==> src/rtl/hnf_rxreq_ingress.sv <==
// hnf_rxreq_ingress: CHI RXREQ link-layer receiver for the HN-F.
// Grants L-credits, drops misdirected or uncredited flits and queues the rest in the POCQ.
module hnf_rxreq_ingress #(
    parameter int FLIT_W      = 64,
    parameter int DEPTH       = 8,
    parameter int MAX_CREDITS = 15,
    parameter int TGTID_LSB   = 4,
    parameter int TGTID_W     = 7,
    parameter int HN_ID       = 0
) (
    input  logic                       clock,
    input  logic                       rst_n,
    input  logic                       link_en,
    input  logic                       rxreqflitpend,
    input  logic                       rxreqflitv,
    input  logic [FLIT_W-1:0]          rxreqflit,
    output logic                       rxreqlcrdv,
    output logic [FLIT_W-1:0]          out_flit,
    output logic                       out_valid,
    input  logic                       out_ready,
    output logic [$clog2(DEPTH+1)-1:0] occupancy,
    output logic [3:0]                 credits_out,
    output logic                       link_idle,
    input  logic                       err_clr,
    output logic                       err_overflow,
    output logic                       err_pend,
    output logic                       err_tgtid,
    output logic [7:0]                 tgtid_err_cnt
);

    localparam int OCC_W = $clog2(DEPTH + 1);
    localparam int PTR_W = $clog2(DEPTH);
    localparam int SUM_W = ((OCC_W > 4) ? OCC_W : 4) + 1;

    localparam logic [SUM_W-1:0]   MAX_C    = SUM_W'(MAX_CREDITS);
    localparam logic [SUM_W-1:0]   DEPTH_C  = SUM_W'(DEPTH);
    localparam logic [PTR_W-1:0]   LAST_PTR = PTR_W'(DEPTH - 1);
    localparam logic [TGTID_W-1:0] MY_ID    = TGTID_W'(HN_ID);

    logic [FLIT_W-1:0] pocq [DEPTH];
    logic [PTR_W-1:0]  wr_ptr;
    logic [PTR_W-1:0]  rd_ptr;
    logic              pend_q;

    logic              consume;
    logic              overflow;
    logic              tgt_ok;
    logic              enq;
    logic              tgt_bad;
    logic              pop;
    logic              pend_miss;
    logic              grant;
    logic [SUM_W-1:0]  credits_after;
    logic [SUM_W-1:0]  occ_after;

    assign consume   = rxreqflitv && (credits_out != 4'd0);
    assign overflow  = rxreqflitv && (credits_out == 4'd0);
    assign tgt_ok    = (rxreqflit[TGTID_LSB +: TGTID_W] == MY_ID);
    assign enq       = consume && tgt_ok;
    assign tgt_bad   = consume && !tgt_ok;
    assign pop       = out_valid && out_ready;
    assign pend_miss = rxreqflitv && !pend_q;

    assign out_valid = (occupancy != '0);
    assign out_flit  = out_valid ? pocq[rd_ptr] : '0;
    assign link_idle = !link_en && (credits_out == 4'd0);

    // The grant sees this cycle's consume and pop, so freed budget is re-granted without a bubble.
    always_comb begin
        credits_after = SUM_W'(credits_out) - SUM_W'(consume);
        occ_after     = SUM_W'(occupancy) + SUM_W'(enq) - SUM_W'(pop);
        grant         = link_en && (credits_after < MAX_C) &&
                        ((credits_after + occ_after) < DEPTH_C);
    end

    always_ff @(posedge clock or negedge rst_n) begin
        if (!rst_n) begin
            credits_out <= 4'd0;
            rxreqlcrdv  <= 1'b0;
            pend_q      <= 1'b0;
        end else begin
            credits_out <= 4'(credits_after + SUM_W'(grant));
            rxreqlcrdv  <= grant;
            pend_q      <= rxreqflitpend;
        end
    end

    always_ff @(posedge clock or negedge rst_n) begin
        if (!rst_n) begin
            wr_ptr    <= '0;
            rd_ptr    <= '0;
            occupancy <= '0;
        end else begin
            if (enq) begin
                wr_ptr <= (wr_ptr == LAST_PTR) ? '0 : wr_ptr + PTR_W'(1);
            end
            if (pop) begin
                rd_ptr <= (rd_ptr == LAST_PTR) ? '0 : rd_ptr + PTR_W'(1);
            end
            occupancy <= OCC_W'(occ_after);
        end
    end

    // Storage needs no reset: out_flit is masked while the queue is empty.
    always_ff @(posedge clock) begin
        if (enq) begin
            pocq[wr_ptr] <= rxreqflit;
        end
    end

    always_ff @(posedge clock or negedge rst_n) begin
        if (!rst_n) begin
            err_overflow  <= 1'b0;
            err_pend      <= 1'b0;
            err_tgtid     <= 1'b0;
            tgtid_err_cnt <= 8'd0;
        end else if (err_clr) begin
            err_overflow  <= 1'b0;
            err_pend      <= 1'b0;
            err_tgtid     <= 1'b0;
            tgtid_err_cnt <= 8'd0;
        end else begin
            if (overflow) begin
                err_overflow <= 1'b1;
            end
            if (pend_miss) begin
                err_pend <= 1'b1;
            end
            if (tgt_bad) begin
                err_tgtid <= 1'b1;
                if (tgtid_err_cnt != 8'hFF) begin
                    tgtid_err_cnt <= tgtid_err_cnt + 8'd1;
                end
            end
        end
    end

endmodule

==> config.mk <==
export PLATFORM = asap7
export DESIGN_NAME = hnf_rxreq_ingress
export DESIGN_NICKNAME = d
export VERILOG_FILES = /design/src/rtl/hnf_rxreq_ingress.sv
export SDC_FILE = /design/constraint.sdc
export NUM_CORES = 1
export LEC_CHECK = 0
export ABC_AREA = 1
export BUFFER_PORTS_ARGS = -buffer_cell BUFx4_ASAP7_75t_R
export CAP_MARGIN = 10
export CORE_MARGIN = 1.5
export CORE_UTILIZATION = 40
export CORNER = WC
export CTS_CLUSTER_DIAMETER = 8
export CTS_CLUSTER_SIZE = 40
export DETAILED_ROUTE_END_ITERATION = 10
export GPL_TIMING_DRIVEN = 1
export PLACE_DENSITY = 0.55
export SLEW_MARGIN = 20
export SYNTH_ARGS = -nofsm -noshare
export SYNTH_HDL_FRONTEND = slang
export SYNTH_SLANG_ARGS = --single-unit
==> constraint.sdc <==
# times in ps, capacitances in fF
create_clock -name clock -period 1606 [get_ports clock]
set_input_delay 481.8 -clock clock [delete_from_list [all_inputs] [get_ports clock]]
set_output_delay 481.8 -clock clock [all_outputs]
set_load 0.5 [all_outputs]
* Word-level counts from Yosys, hierarchy flattened
Memory sizes are Yosys's and may differ from the RTL's.
Index checks and enable logic that the tools add are counted.
** Word-level totals
- Word-level logic and storage cells :: 59
- Memories kept :: 1
- Input port bits :: 71
- Register bits :: 27
- Bits in writable memories :: 512
- Output and inout port bits :: 86
- Bits in read-only memories :: 0
- Bits in latches :: 0
** Memories
- pocq :: depth 8, bits a word 64, read ports 1, clocked after Yosys merged registers in 0, wr ports 1, RTL line 40 : logic [FLIT_W-1:0] pocq [DEPTH];
** Cells by class
- Div/mod/pow operators :: 0
- Shift-type cells :: 0
- Reduce and logical (&&, ||, !) cells :: 21
- Magnitude comparators :: 2
- Bitwise operators :: 0
- Add/sub/neg operators :: 8
- $mul :: 0
- Eq/ne operators :: 3
- Multiplexer cells :: 14
** Operators with widths (number)
- 64-bit 2-to-1 mux :: 1
- 8-bit 2-to-1 mux :: 3
- 5-bit by 4-bit < comparator with 1-bit output, second input constant :: 2
- 1-bit logical AND :: 9
- 8-bit by 1-bit adder with 8-bit output, second input constant :: 1
- 1-bit 2-to-1 mux :: 8
- 8-bit != test, second input constant :: 1
- 2-bit nonzero test :: 4
- 4-bit nonzero test :: 2
- 7-bit zero test :: 1
- 3-bit by 1-bit adder with 3-bit output, second input constant :: 2
- 3-bit == test, second input constant :: 2
- 3-bit 2-to-1 mux :: 2
- 4-bit by 1-bit adder with 5-bit output :: 1
- 5-bit adder :: 1
- 4-bit by 1-bit subtractor with 5-bit output :: 1
- 5-bit by 1-bit subtractor with 5-bit output :: 1
- 4-bit by 1-bit adder with 4-bit output :: 1
- 4-bit zero test :: 1
- 1-bit zero test :: 3
- 2-bit AND reduction :: 1

* Logic depth before layout (Yosys ltp)
Gate-level depths: netlist of the first run.
- Depth after elaboration :: 9
- Gate-level depth with buffers :: 17
- Depth with buffers taken out :: 17

* Worst setup path before layout of the first run
OpenSTA, ideal clock, no wires.
- Path kind :: input port to flip-flop
- Start :: input port rxreqflit[4]
- End :: register credits_out[2]
- Setup slack :: 478.4 ps
- Stages on the path :: 17
- Arrival time :: 1093.2 ps
- Setup time :: 34.4 ps
- Cells stage by stage :: NOR2x1 -> NAND2x1 -> NOR2x1 -> NAND3x1 -> NAND2x1 -> NAND2x1 -> FAx1 -> INVx1 -> AOI21x1 -> OAI21x1 -> AOI21x1 -> FAx1 -> AND3x1 -> OA21x2 -> NAND2x1 -> NOR2x1 -> XOR2x2
** On the way
- Word-level cells in the longest chain between the ends :: 8
** RTL lines
- from (decl) :: RTL line 16 : input logic [FLIT_W-1:0] rxreqflit,
- 7-bit zero test :: RTL line 58 : assign tgt_ok = (rxreqflit[TGTID_LSB +: TGTID_W] == MY_ID);
- 1-bit logical AND :: RTL line 59 : assign enq = consume && tgt_ok;
- 4-bit by 1-bit adder with 5-bit output :: RTL line 71 : occ_after = SUM_W'(occupancy) + SUM_W'(enq) - SUM_W'(pop);
- 5-bit by 1-bit subtractor with 5-bit output :: RTL line 71
- named net occ_after[1] :: RTL line 54 : logic [SUM_W-1:0] occ_after;
- 5-bit adder :: RTL line 73 : ((credits_after + occ_after) < DEPTH_C);
- 5-bit by 4-bit < comparator with 1-bit output :: RTL line 73
- 1-bit logical AND :: RTL line 72 : grant = link_en && (credits_after < MAX_C) &&
- 4-bit by 1-bit adder with 4-bit output :: RTL line 82 : credits_out <= 4'(credits_after + SUM_W'(grant));
- to (signal assigned) :: RTL line 82
- to (decl) :: RTL line 22 : output logic [3:0] credits_out,
The timed path passes the listed nets, and every way through them passes these cells.
A chain may end at the register's enable or synchronous reset.

* Final worst setup path of the first run
- Start :: register rd_ptr[1]
- End :: output port out_flit[6]
** On the way
- Word-level cells in the longest chain between the ends :: 2
** RTL lines
- from (decl) :: RTL line 42 : logic [PTR_W-1:0] rd_ptr;
- from (signal assigned) :: RTL line 98 : rd_ptr <= (rd_ptr == LAST_PTR) ? '0 : rd_ptr + PTR_W'(1);
- memory 8 x 64 bit
- 64-bit 2-to-1 mux :: RTL line 65 : assign out_flit = out_valid ? pocq[rd_ptr] : '0;
- to (decl) :: RTL line 18 : output logic [FLIT_W-1:0] out_flit,
Every way passes these cells.

==> results of run 1 <==
## report_power, final
| group | internal, mW | switching, mW | leakage (nW) |
|---|---|---|---|
| Combinational | 0.274 | 0.222 | 2400 |
| Sequential | 0.335 | 0.0139 | 1770 |
| Clock | 0.172 | 0.129 | 389 |
## worst register-to-register path, delay by kind of cell, from the launching register on
kind	cells	stage delay, ps
buf+inv	2	69
xor+xnor	1	54
simple gates	6	230
compound gates	6	175
flops	1	121
fa+ha+maj	2	185
## state kept, by name, indices dropped and copies added (netlist names), 3 cells and up
register and count:
credits_out 4, occupancy 4, pocq 512, rd_ptr 3
tgtid_err_cnt 8, wr_ptr 3
## cell type report
cell class,instances,area share
flip-flops and latches,539,0.421
clock buffers,56,0.0419
tie cells,27,0.00312
multi-input cells,1707,0.438
clock inverters,16,0.0112
well taps,273,0.0210
repair buffers,199,0.0575
inverters,47,0.00605
## cell families (layout without fill, tap and decap cells)
logic type               Yosys count  count (layout)  synth area share
other                              1              27          0.000124
AND/OR/NAND/NOR                  710             710             0.178
AO/OA/AOI/OAI                    978             978             0.282
buffers and inverters            250             318            0.0785
adder cells (fa/ha/maj)            2               2           0.00116
XOR/XNOR                          17              17           0.00772
flip-flops                       539             539             0.452
## Yosys cell counts
| master | n |
|---|---|
| AO21x1 | 478 |
| OR2x2 | 2 |
| NAND2x2 | 3 |
| DFFASRHQNx1 | 27 |
| OA21x2 | 180 |
| OAI21x1 | 8 |
| BUFx2 | 99 |
| BUFx6f | 40 |
| AND3x1 | 47 |
| INVx2 | 2 |
| XOR2x2 | 17 |
| NAND3x1 | 1 |
| NOR2x1 | 532 |
| OR5x1 | 1 |
| NAND2x1 | 24 |
| NOR3x1 | 2 |
| FAx1 | 2 |
| AOI221x1 | 64 |
| OR4x1 | 1 |
| BUFx3 | 24 |
| AND2x2 | 5 |
| AO21x2 | 240 |
| INVx1 | 45 |
| DFFHQNx1 | 512 |
| OR3x1 | 84 |
| TIEHIx1 | 1 |
| AOI21x1 | 7 |
| NOR2x2 | 8 |
| AOI22x1 | 1 |
| BUFx12f | 40 |
## layout by cell type, fill, tap and decap left out, types with 6 or more instances in the layout
cell | synthesis | layout
BUFx5 | 0 | 14
BUFx6f | 40 | 6
OA21x2 | 180 | 180
DFFASRHQNx1 | 27 | 27
BUFx2 | 99 | 12
BUFx10 | 0 | 7
DFFHQNx1 | 512 | 512
XOR2x2 | 17 | 17
BUFx16f | 0 | 40
NOR2x1 | 532 | 532
OR3x1 | 84 | 84
OAI21x1 | 8 | 8
INVx1 | 45 | 40
AO21x1 | 478 | 478
NOR2x2 | 8 | 8
AOI21x1 | 7 | 7
AOI221x1 | 64 | 64
TIEHIx1 | 1 | 27
AO21x2 | 240 | 240
BUFx4 | 0 | 156
NAND2x1 | 24 | 24
AND3x1 | 47 | 47
## metrics by stage
step | worst slack (ps) | cell area, µm²
2_1_floorplan | 478 | 354
3_3_place_gp | 348 | 356
3_5_place_dp | 338 | 356
4_1_cts | 186 | 376
5_1_grt | 256 | 379
6_report | 298 | 379
## layer usage
layer  up-vias  part of all wire
M2       12594              0.43
M6           0                 0
M7           -                 0
M3         898              0.47
M5           0             0.027
M1        8611                 -
M4         149             0.069
## worst max-delay path by stage
stage,endpoint,from,cells past startpoint
finish,out_flit[6],rd_ptr[1]$_DFFE_PN0P_,7
global route,out_flit[6],rd_ptr[1]$_DFFE_PN0P_,7
floorplan,credits_out[2]$_DFF_PN0_,rxreqflit[4],17
CTS,out_flit[22],rd_ptr[0]$_DFFE_PN0P_,8
global placement,out_flit[25],rd_ptr[0]$_DFFE_PN0P_,8
detailed placement,out_flit[22],rd_ptr[0]$_DFFE_PN0P_,8
==> results.toml, run 1 <==
[yosys]
yosysWarnings = 1
synth_top_area_frac = 0.423
ys_top_cells_by_area = "DFFHQNx1 42%, NOR2x1 13%, AO21x1 12%, AO21x2 6.9%, OA21x2 5.2%"
yosysSeqAreaShare = 0.452
syn_inst = 2497
yosysUniqueCellTypes = 30
ys_ff_latch = 539
syn-cell-area_um2 = 353
syn_area_per_cell_um2 = 0.141
synth.largest_area_cell = "DFFHQNx1"

[clocking]
clock_path_buffers = 3
clk_pin_slew_ps = 28
cts.repair.resized = 0
cts_buffers = 40
cts_setup_buffers = 0
clk-insertion-delay-late_ps = 135
cts_tree = "built"
clockRootBuffer = "BUFx8"
clock_sinks = 539
htree_num_levels = 2
ctsHoldBuffers = 0

[floorplanning]
die_x_um = 32.7
ios = 157
die_h_um = 32.7
start_util = 0.405
dieArea_um2 = 1070
core-area_um2 = 872
num_rows = 109

[global_route]
use_m3 = 0.168
grt_pass1_wl_mm = 11.7
grt_max_degree = 88
use_m2 = 0.206
grt_pass1_vias = 20883
grt_usage = 0.0845
grt_overflow = 0
top_usage_layer = "M2"
use_m4 = 0.0205

[route]
antenna_left = 0
totalWireLength_mm = 7.70
drt-wirelength-per-cell_um = 2.69
vias = 22252
vias_per_cell = 7.77
dr.pass1.iters = 4
drt_iter0_drc = 489
drc = 0
wl_m2_mm = 3.34
route.m4.wl_um = 530
wl_m3_mm = 3.62

[power_and_ir_drop]
ir_drop_mv = 1.09
finalPower_mw = 1.15
p_per_area_nw_per_um2 = 3040
p_leak_nw = 4560

[min_path]
min_path_cells = 1
hold_path.class = "reg2reg"
hold_start = "pocq[6][4]$_DFFE_PP_"
min_to = "pocq[6][4]$_DFFE_PP_"

[critical_path]
cpMostUsedCell = "OA21x2"
critPathMaxStageDelay_ps = 162
crit_buf_inv = 3
worstSetupPathType = "reg2out"
timing.rr.end = "credits_out[2]$_DFF_PN0_"
r2r-start = "occupancy[1]$_DFF_PN0_"
reg2reg_depth = 17
cp_slowest_cell = "DFFASRHQNx1"
cp-end-kind = "output pin"
path_cells = "NOR2x1 -> INVx4 -> BUFx2 -> OA21x2 -> OA21x2 -> AOI221x1 -> BUFx4"
cp_max_fo = 59
start_kind = "flop"
worstPathRequired_ps = 1124
cp_top_family = "buffers and inverters"
rrSetupSlack_ps = 742
cp.arrival_ps = 826

[placed_design]
place_hpwl_mm = 4.36
port_buffers = 156
place_inst = 2782
gp_congestion = 0.542

[finish]
final_cells = 2864
fillers = 4166
regArea_um2 = 160
drive_gt1_frac = 0.283
postLayoutCoreUtil = 0.434
multi_input_area_um2 = 166
diodes = 0
area_delta_synth_final_pct = 7.23
fin_nets = 2634

[timing]
max_slew_margin = 0.216
rsz0062_at_grt = "false"
min_period_over_period = 0.815
slew_violations = 0
finalSetupTns_ps = 0
fin_skew_ps = 14.6
holdWs_ps = 79.5
layout_min_cycle_time_ps = 1308
finalSetupViolCount = 0
fmax_ghz = 0.764
hold_viol_final = 0
worstMarginPinSlew_ps = 251

[run_status]
status = "complete, no violations"

[job]
maxCapViolations = 0
(Power assumes the default switching activity.)
==> run 2: changes to the inputs <==
Settings changed: PLACE_DENSITY 0.55 to 0.57.
Clock period 1606 ps to 1120 ps, I/O delays scaled along.
==> results.toml, run 2 (synthesized netlist as in run 1, its figures left out) <==
[critical_path]
start_kind = "flop"
cp.arrival_ps = 748
timing.rr.end = "credits_out[2]$_DFF_PN0_"
worstSetupPathType = "reg2out"
reg2reg_depth = 17
rrSetupSlack_ps = 270
setup.worst_path.end = "out_flit[27]"
r2r-start = "occupancy[1]$_DFF_PN0_"
cp-startpoint = "rd_ptr[0]$_DFFE_PN0P_"
worstPathRequired_ps = 784
cp_max_fo = 84
cp-end-kind = "output pin"

[floorplanning]
core-area_um2 = 872
start_util = 0.405
die_x_um = 32.7
num_rows = 109
ios = 157
die_h_um = 32.7
dieArea_um2 = 1070

[clocking]
cts_buffers = 37
cts_tree = "built"
clock_sinks = 539
cts.repair.resized = 0
clockRootBuffer = "BUFx8"
clk_pin_slew_ps = 23
ctsHoldBuffers = 0
clock_path_buffers = 3
cts_setup_buffers = 0
clk-insertion-delay-late_ps = 136
htree_num_levels = 2

[timing]
hold_viol_final = 0
holdWs_ps = 79.3
finalSetupTns_ps = 0
min_period_over_period = 0.968
layout_min_cycle_time_ps = 1084
fmax_ghz = 0.922
fin_skew_ps = 13.9
slew_violations = 0
max_slew_margin = 0.268
rsz0062_at_grt = "false"
finalSetupViolCount = 0
worstMarginPinSlew_ps = 234

[placed_design]
place_inst = 2798
port_buffers = 156
place_hpwl_mm = 4.53
dpl-instance-area_um2 = 358
gp_congestion = 0.538

[global_route]
grt_pass1_vias = 20620
grt_usage = 0.0840
grt_overflow = 0
grt_pass1_wl_mm = 11.6
grt_max_degree = 85

[route]
dr.pass1.iters = 4
drt-wirelength-per-cell_um = 2.68
drc = 0
vias_per_cell = 7.72
antenna_left = 0
totalWireLength_mm = 7.68
vias = 22130
drt_iter0_drc = 488

[finish]
largest_reg_flops = 512
mostFrequentLayoutCells = "532 x NOR2x1, 512 x DFFHQNx1, 478 x AO21x1"
area_delta_synth_final_pct = 6.58
final_cells = 2868
mostFrequentLayoutCell = "NOR2x1"
diodes = 0
reg_top3 = "pocq x512, tgtid_err_cnt x8"
fin_nets = 2639
drive_gt1_frac = 0.284
regMostFlops = "pocq"
final_area_um2 = 376

[min_path]
hold_path.class = "reg2reg"

[job]
maxCapViolations = 0

[power_and_ir_drop]
p_leak_nw = 4530
p_per_area_nw_per_um2 = 4280
ir_drop_mv = 1.83

[run_status]
status = "complete, no violations"
run 2: cell count changes in the layout (fill, tap and decap cells not counted), sizes merged:
| cell | change |
|---|---|
| CKINVDC | -2 |
| BUF | +1 |
| INV | +5 |
run 2: cell type report:
| cell class | count | area (µm²) |
|---|---|---|
| Clock buffer | 49 | 14.3 |
| Clock inverter | 19 | 3.92 |
| Fill cell | 4157 | 496 |
| Inverter | 47 | 2.29 |
| Multi-Input combinational cell | 1707 | 166 |
| Sequential cell | 539 | 160 |
| Tap cell | 273 | 7.96 |
| Tie cell | 27 | 1.18 |
| Timing Repair Buffer | 207 | 21.4 |
run 2: metal layers:
| layer | wire (µm) | vias up | GRT usage |
|---|---|---|---|
| M7 | 0 | - | 0 |
| M6 | 0 | 0 | 0 |
| M5 | 207 | 2 | 0.0175 |
| M4 | 549 | 136 | 0.0192 |
| M3 | 3550 | 931 | 0.162 |
| M2 | 3370 | 12441 | 0.211 |
| M1 | - | 8620 | - |
run 2: power by group:
group | switching (mW) | internal [mW]
logic | 0.322 | 0.381
clock network | 0.180 | 0.223
registers | 0.0183 | 0.480
total | 0.520 | 1.08
run 2: worst min-delay path by stage:
| stage | cells after the start | slack, ps | to | startpoint |
|---|---|---|---|---|
| floorplan | 1 | 75 | pocq[0][9]$_DFFE_PP_ | pocq[0][9]$_DFFE_PP_ |
| global route | 1 | 82 | pocq[3][6]$_DFFE_PP_ | pocq[3][6]$_DFFE_PP_ |
| detailed placement | 1 | 80 | pocq[2][4]$_DFFE_PP_ | pocq[2][4]$_DFFE_PP_ |
| CTS | 1 | 79 | pocq[3][6]$_DFFE_PP_ | pocq[3][6]$_DFFE_PP_ |
| finish | 1 | 79 | pocq[3][6]$_DFFE_PP_ | pocq[3][6]$_DFFE_PP_ |
| global placement | 1 | 79 | pocq[3][10]$_DFFE_PP_ | pocq[3][10]$_DFFE_PP_ |
run 2: stage by stage:
stage	setup WS [ps]	utilization	total power, mW
after floorplan	138	-	1.03
after global placement	64.2	0.410	1.23
after detailed placement	52.6	0.410	1.23
after CTS	27.6	0.431	1.62
after global routing	0.980	0.431	1.67
final	35.6	0.431	1.61
run 2: worst max-delay path, stage by stage (launching register included):
cell and delay (ps):
DFFASRHQNx1 118, INVx4 52, BUFx6f 90, BUFx5 127, OR3x1 50, AND3x1 38
AOI221x1 36, BUFx4 63
==> run 3: changes to the inputs <==
Settings changed: CORE_UTILIZATION 40 to 54, PLACE_DENSITY 0.57 to 0.74.
==> results.toml, run 3 (synthesized netlist as in run 1, its figures left out) <==
[timing]
finalSetupTns_ps = 0
hold_viol_final = 0
max_slew_margin = 0.239
worstMarginPinSlew_ps = 244
fin_skew_ps = 16.7
min_period_over_period = 0.964
rsz0062_at_grt = "false"
fmax_ghz = 0.926
layout_min_cycle_time_ps = 1080
finalSetupViolCount = 0
slew_violations = 0

[route]
dr.pass1.iters = 4
route.m4.wl_um = 719
vias_per_cell = 7.87
antenna_left = 0
totalWireLength_mm = 7.04
drc = 0
drt_iter0_drc = 561
drt-wirelength-per-cell_um = 2.50
wl_m2_mm = 2.87
wl_m3_mm = 3.28
vias = 22204

[clocking]
cts_setup_buffers = 0
clock_sinks = 539
ctsHoldBuffers = 0
clk-insertion-delay-late_ps = 136
cts_buffers = 34
htree_num_levels = 2
clk_pin_slew_ps = 25
cts_tree = "built"
clockRootBuffer = "BUFx8"
cts.repair.resized = 0
clock_path_buffers = 3

[floorplanning]
die_x_um = 28.6
core-area_um2 = 648
num_rows = 94
die_h_um = 28.6
dieArea_um2 = 816
ios = 157
start_util = 0.545

[global_route]
grt_usage = 0.100
grt_pass1_vias = 20576
grt_pass1_wl_mm = 10.9
grt_max_degree = 103
grt_overflow = 0

[finish]
reg_top3 = "pocq x512, tgtid_err_cnt x8"
fin_nets = 2631
regMostFlops = "pocq"
fillers = 3157
postLayoutCoreUtil = 0.577
regArea_um2 = 160
mostFrequentLayoutCells = "532 x NOR2x1, 512 x DFFHQNx1, 478 x AO21x1"
mostFrequentLayoutCell = "NOR2x1"
drive_gt1_frac = 0.281
multi_input_area_um2 = 166
diodes = 0
largest_reg_flops = 512
area_delta_synth_final_pct = 5.97

[critical_path]
worstSetupPathType = "reg2out"
worstPathRequired_ps = 784
reg2reg_depth = 17
cp-end-kind = "output pin"
cp.arrival_ps = 744
cp_max_fo = 99
start_kind = "flop"

[power_and_ir_drop]
ir_drop_mv = 2.18
p_per_area_nw_per_um2 = 4200
p_leak_nw = 4480

[placed_design]
place_hpwl_mm = 4.15
port_buffers = 156
gp_congestion = 0.549

[run_status]
status = "complete, no violations"

[min_path]
min_path_cells = 1
hold_path.class = "reg2reg"

[job]
maxCapViolations = 0
==> run 3: routing by layer <==
layer / share of wire / vias up / global-route usage
M4: 0.10 / 154 / 0.0261
M7: 0 / - / 0
M5: 0.024 / 2 / 0.0178
M2: 0.41 / 12217 / 0.248
M3: 0.47 / 1230 / 0.197
M1: - / 8601 / -
M6: 0 / 0 / 0
==> run 3: power by group <==
group,internal [mW],switching [mW]
registers,0.480,0.0193
logic,0.379,0.313
clock network,0.195,0.180
total,1.05,0.512
==> run 3: cell type report <==
class / instances / area share
repair buffers: 202 / 0.0558
multi-input cells: 1707 / 0.443
well taps: 236 / 0.0184
tie cells: 27 / 0.00316
clock buffers: 44 / 0.0330
clock inverters: 18 / 0.0141
flip-flops and latches: 539 / 0.426
inverters: 47 / 0.00604
==> run 3: path summary, 6_finish.rpt <==
path                                             start                            to  slack [ps]
worst max-delay path             rd_ptr[0]$_DFFE_PN0P_                  out_flit[28]          40
worst min-delay path              pocq[0][9]$_DFFE_PP_          pocq[0][9]$_DFFE_PP_          79
worst max register to register  occupancy[1]$_DFF_PN0_      credits_out[2]$_DFF_PN0_         272
worst min register to register    pocq[0][9]$_DFFE_PP_          pocq[0][9]$_DFFE_PP_          79
max in group asynchronous                        rst_n  tgtid_err_cnt[1]$_DFFE_PN0P_         863
min in group asynchronous                        rst_n      credits_out[1]$_DFF_PN0_         211
==> run 3: through the flow <==
stage | power (mW) | std cells | hold slack [ps] | cell area, µm² | worst slack [ps]
2_1_floorplan | 1.03 | 2523 | 75.2 | 354 | 138
3_3_place_gp | 1.21 | 2755 | 79.3 | 356 | 73.5
3_5_place_dp | 1.21 | 2758 | 79.2 | 357 | 55.2
4_1_cts | 1.58 | 2820 | 79.6 | 374 | 54.6
5_1_grt | 1.62 | 2820 | 81.6 | 374 | 17.8
6_report | 1.57 | 2820 | 78.9 | 374 | 40.1
==> run 3: worst max-delay path, cell delays in order (launching register included) <==
cell,delay [ps]
DFFASRHQNx1,116
BUFx6f,109
BUFx5,149
OR3x1,54
AND3x1,38
AOI221x1,40
BUFx4,61
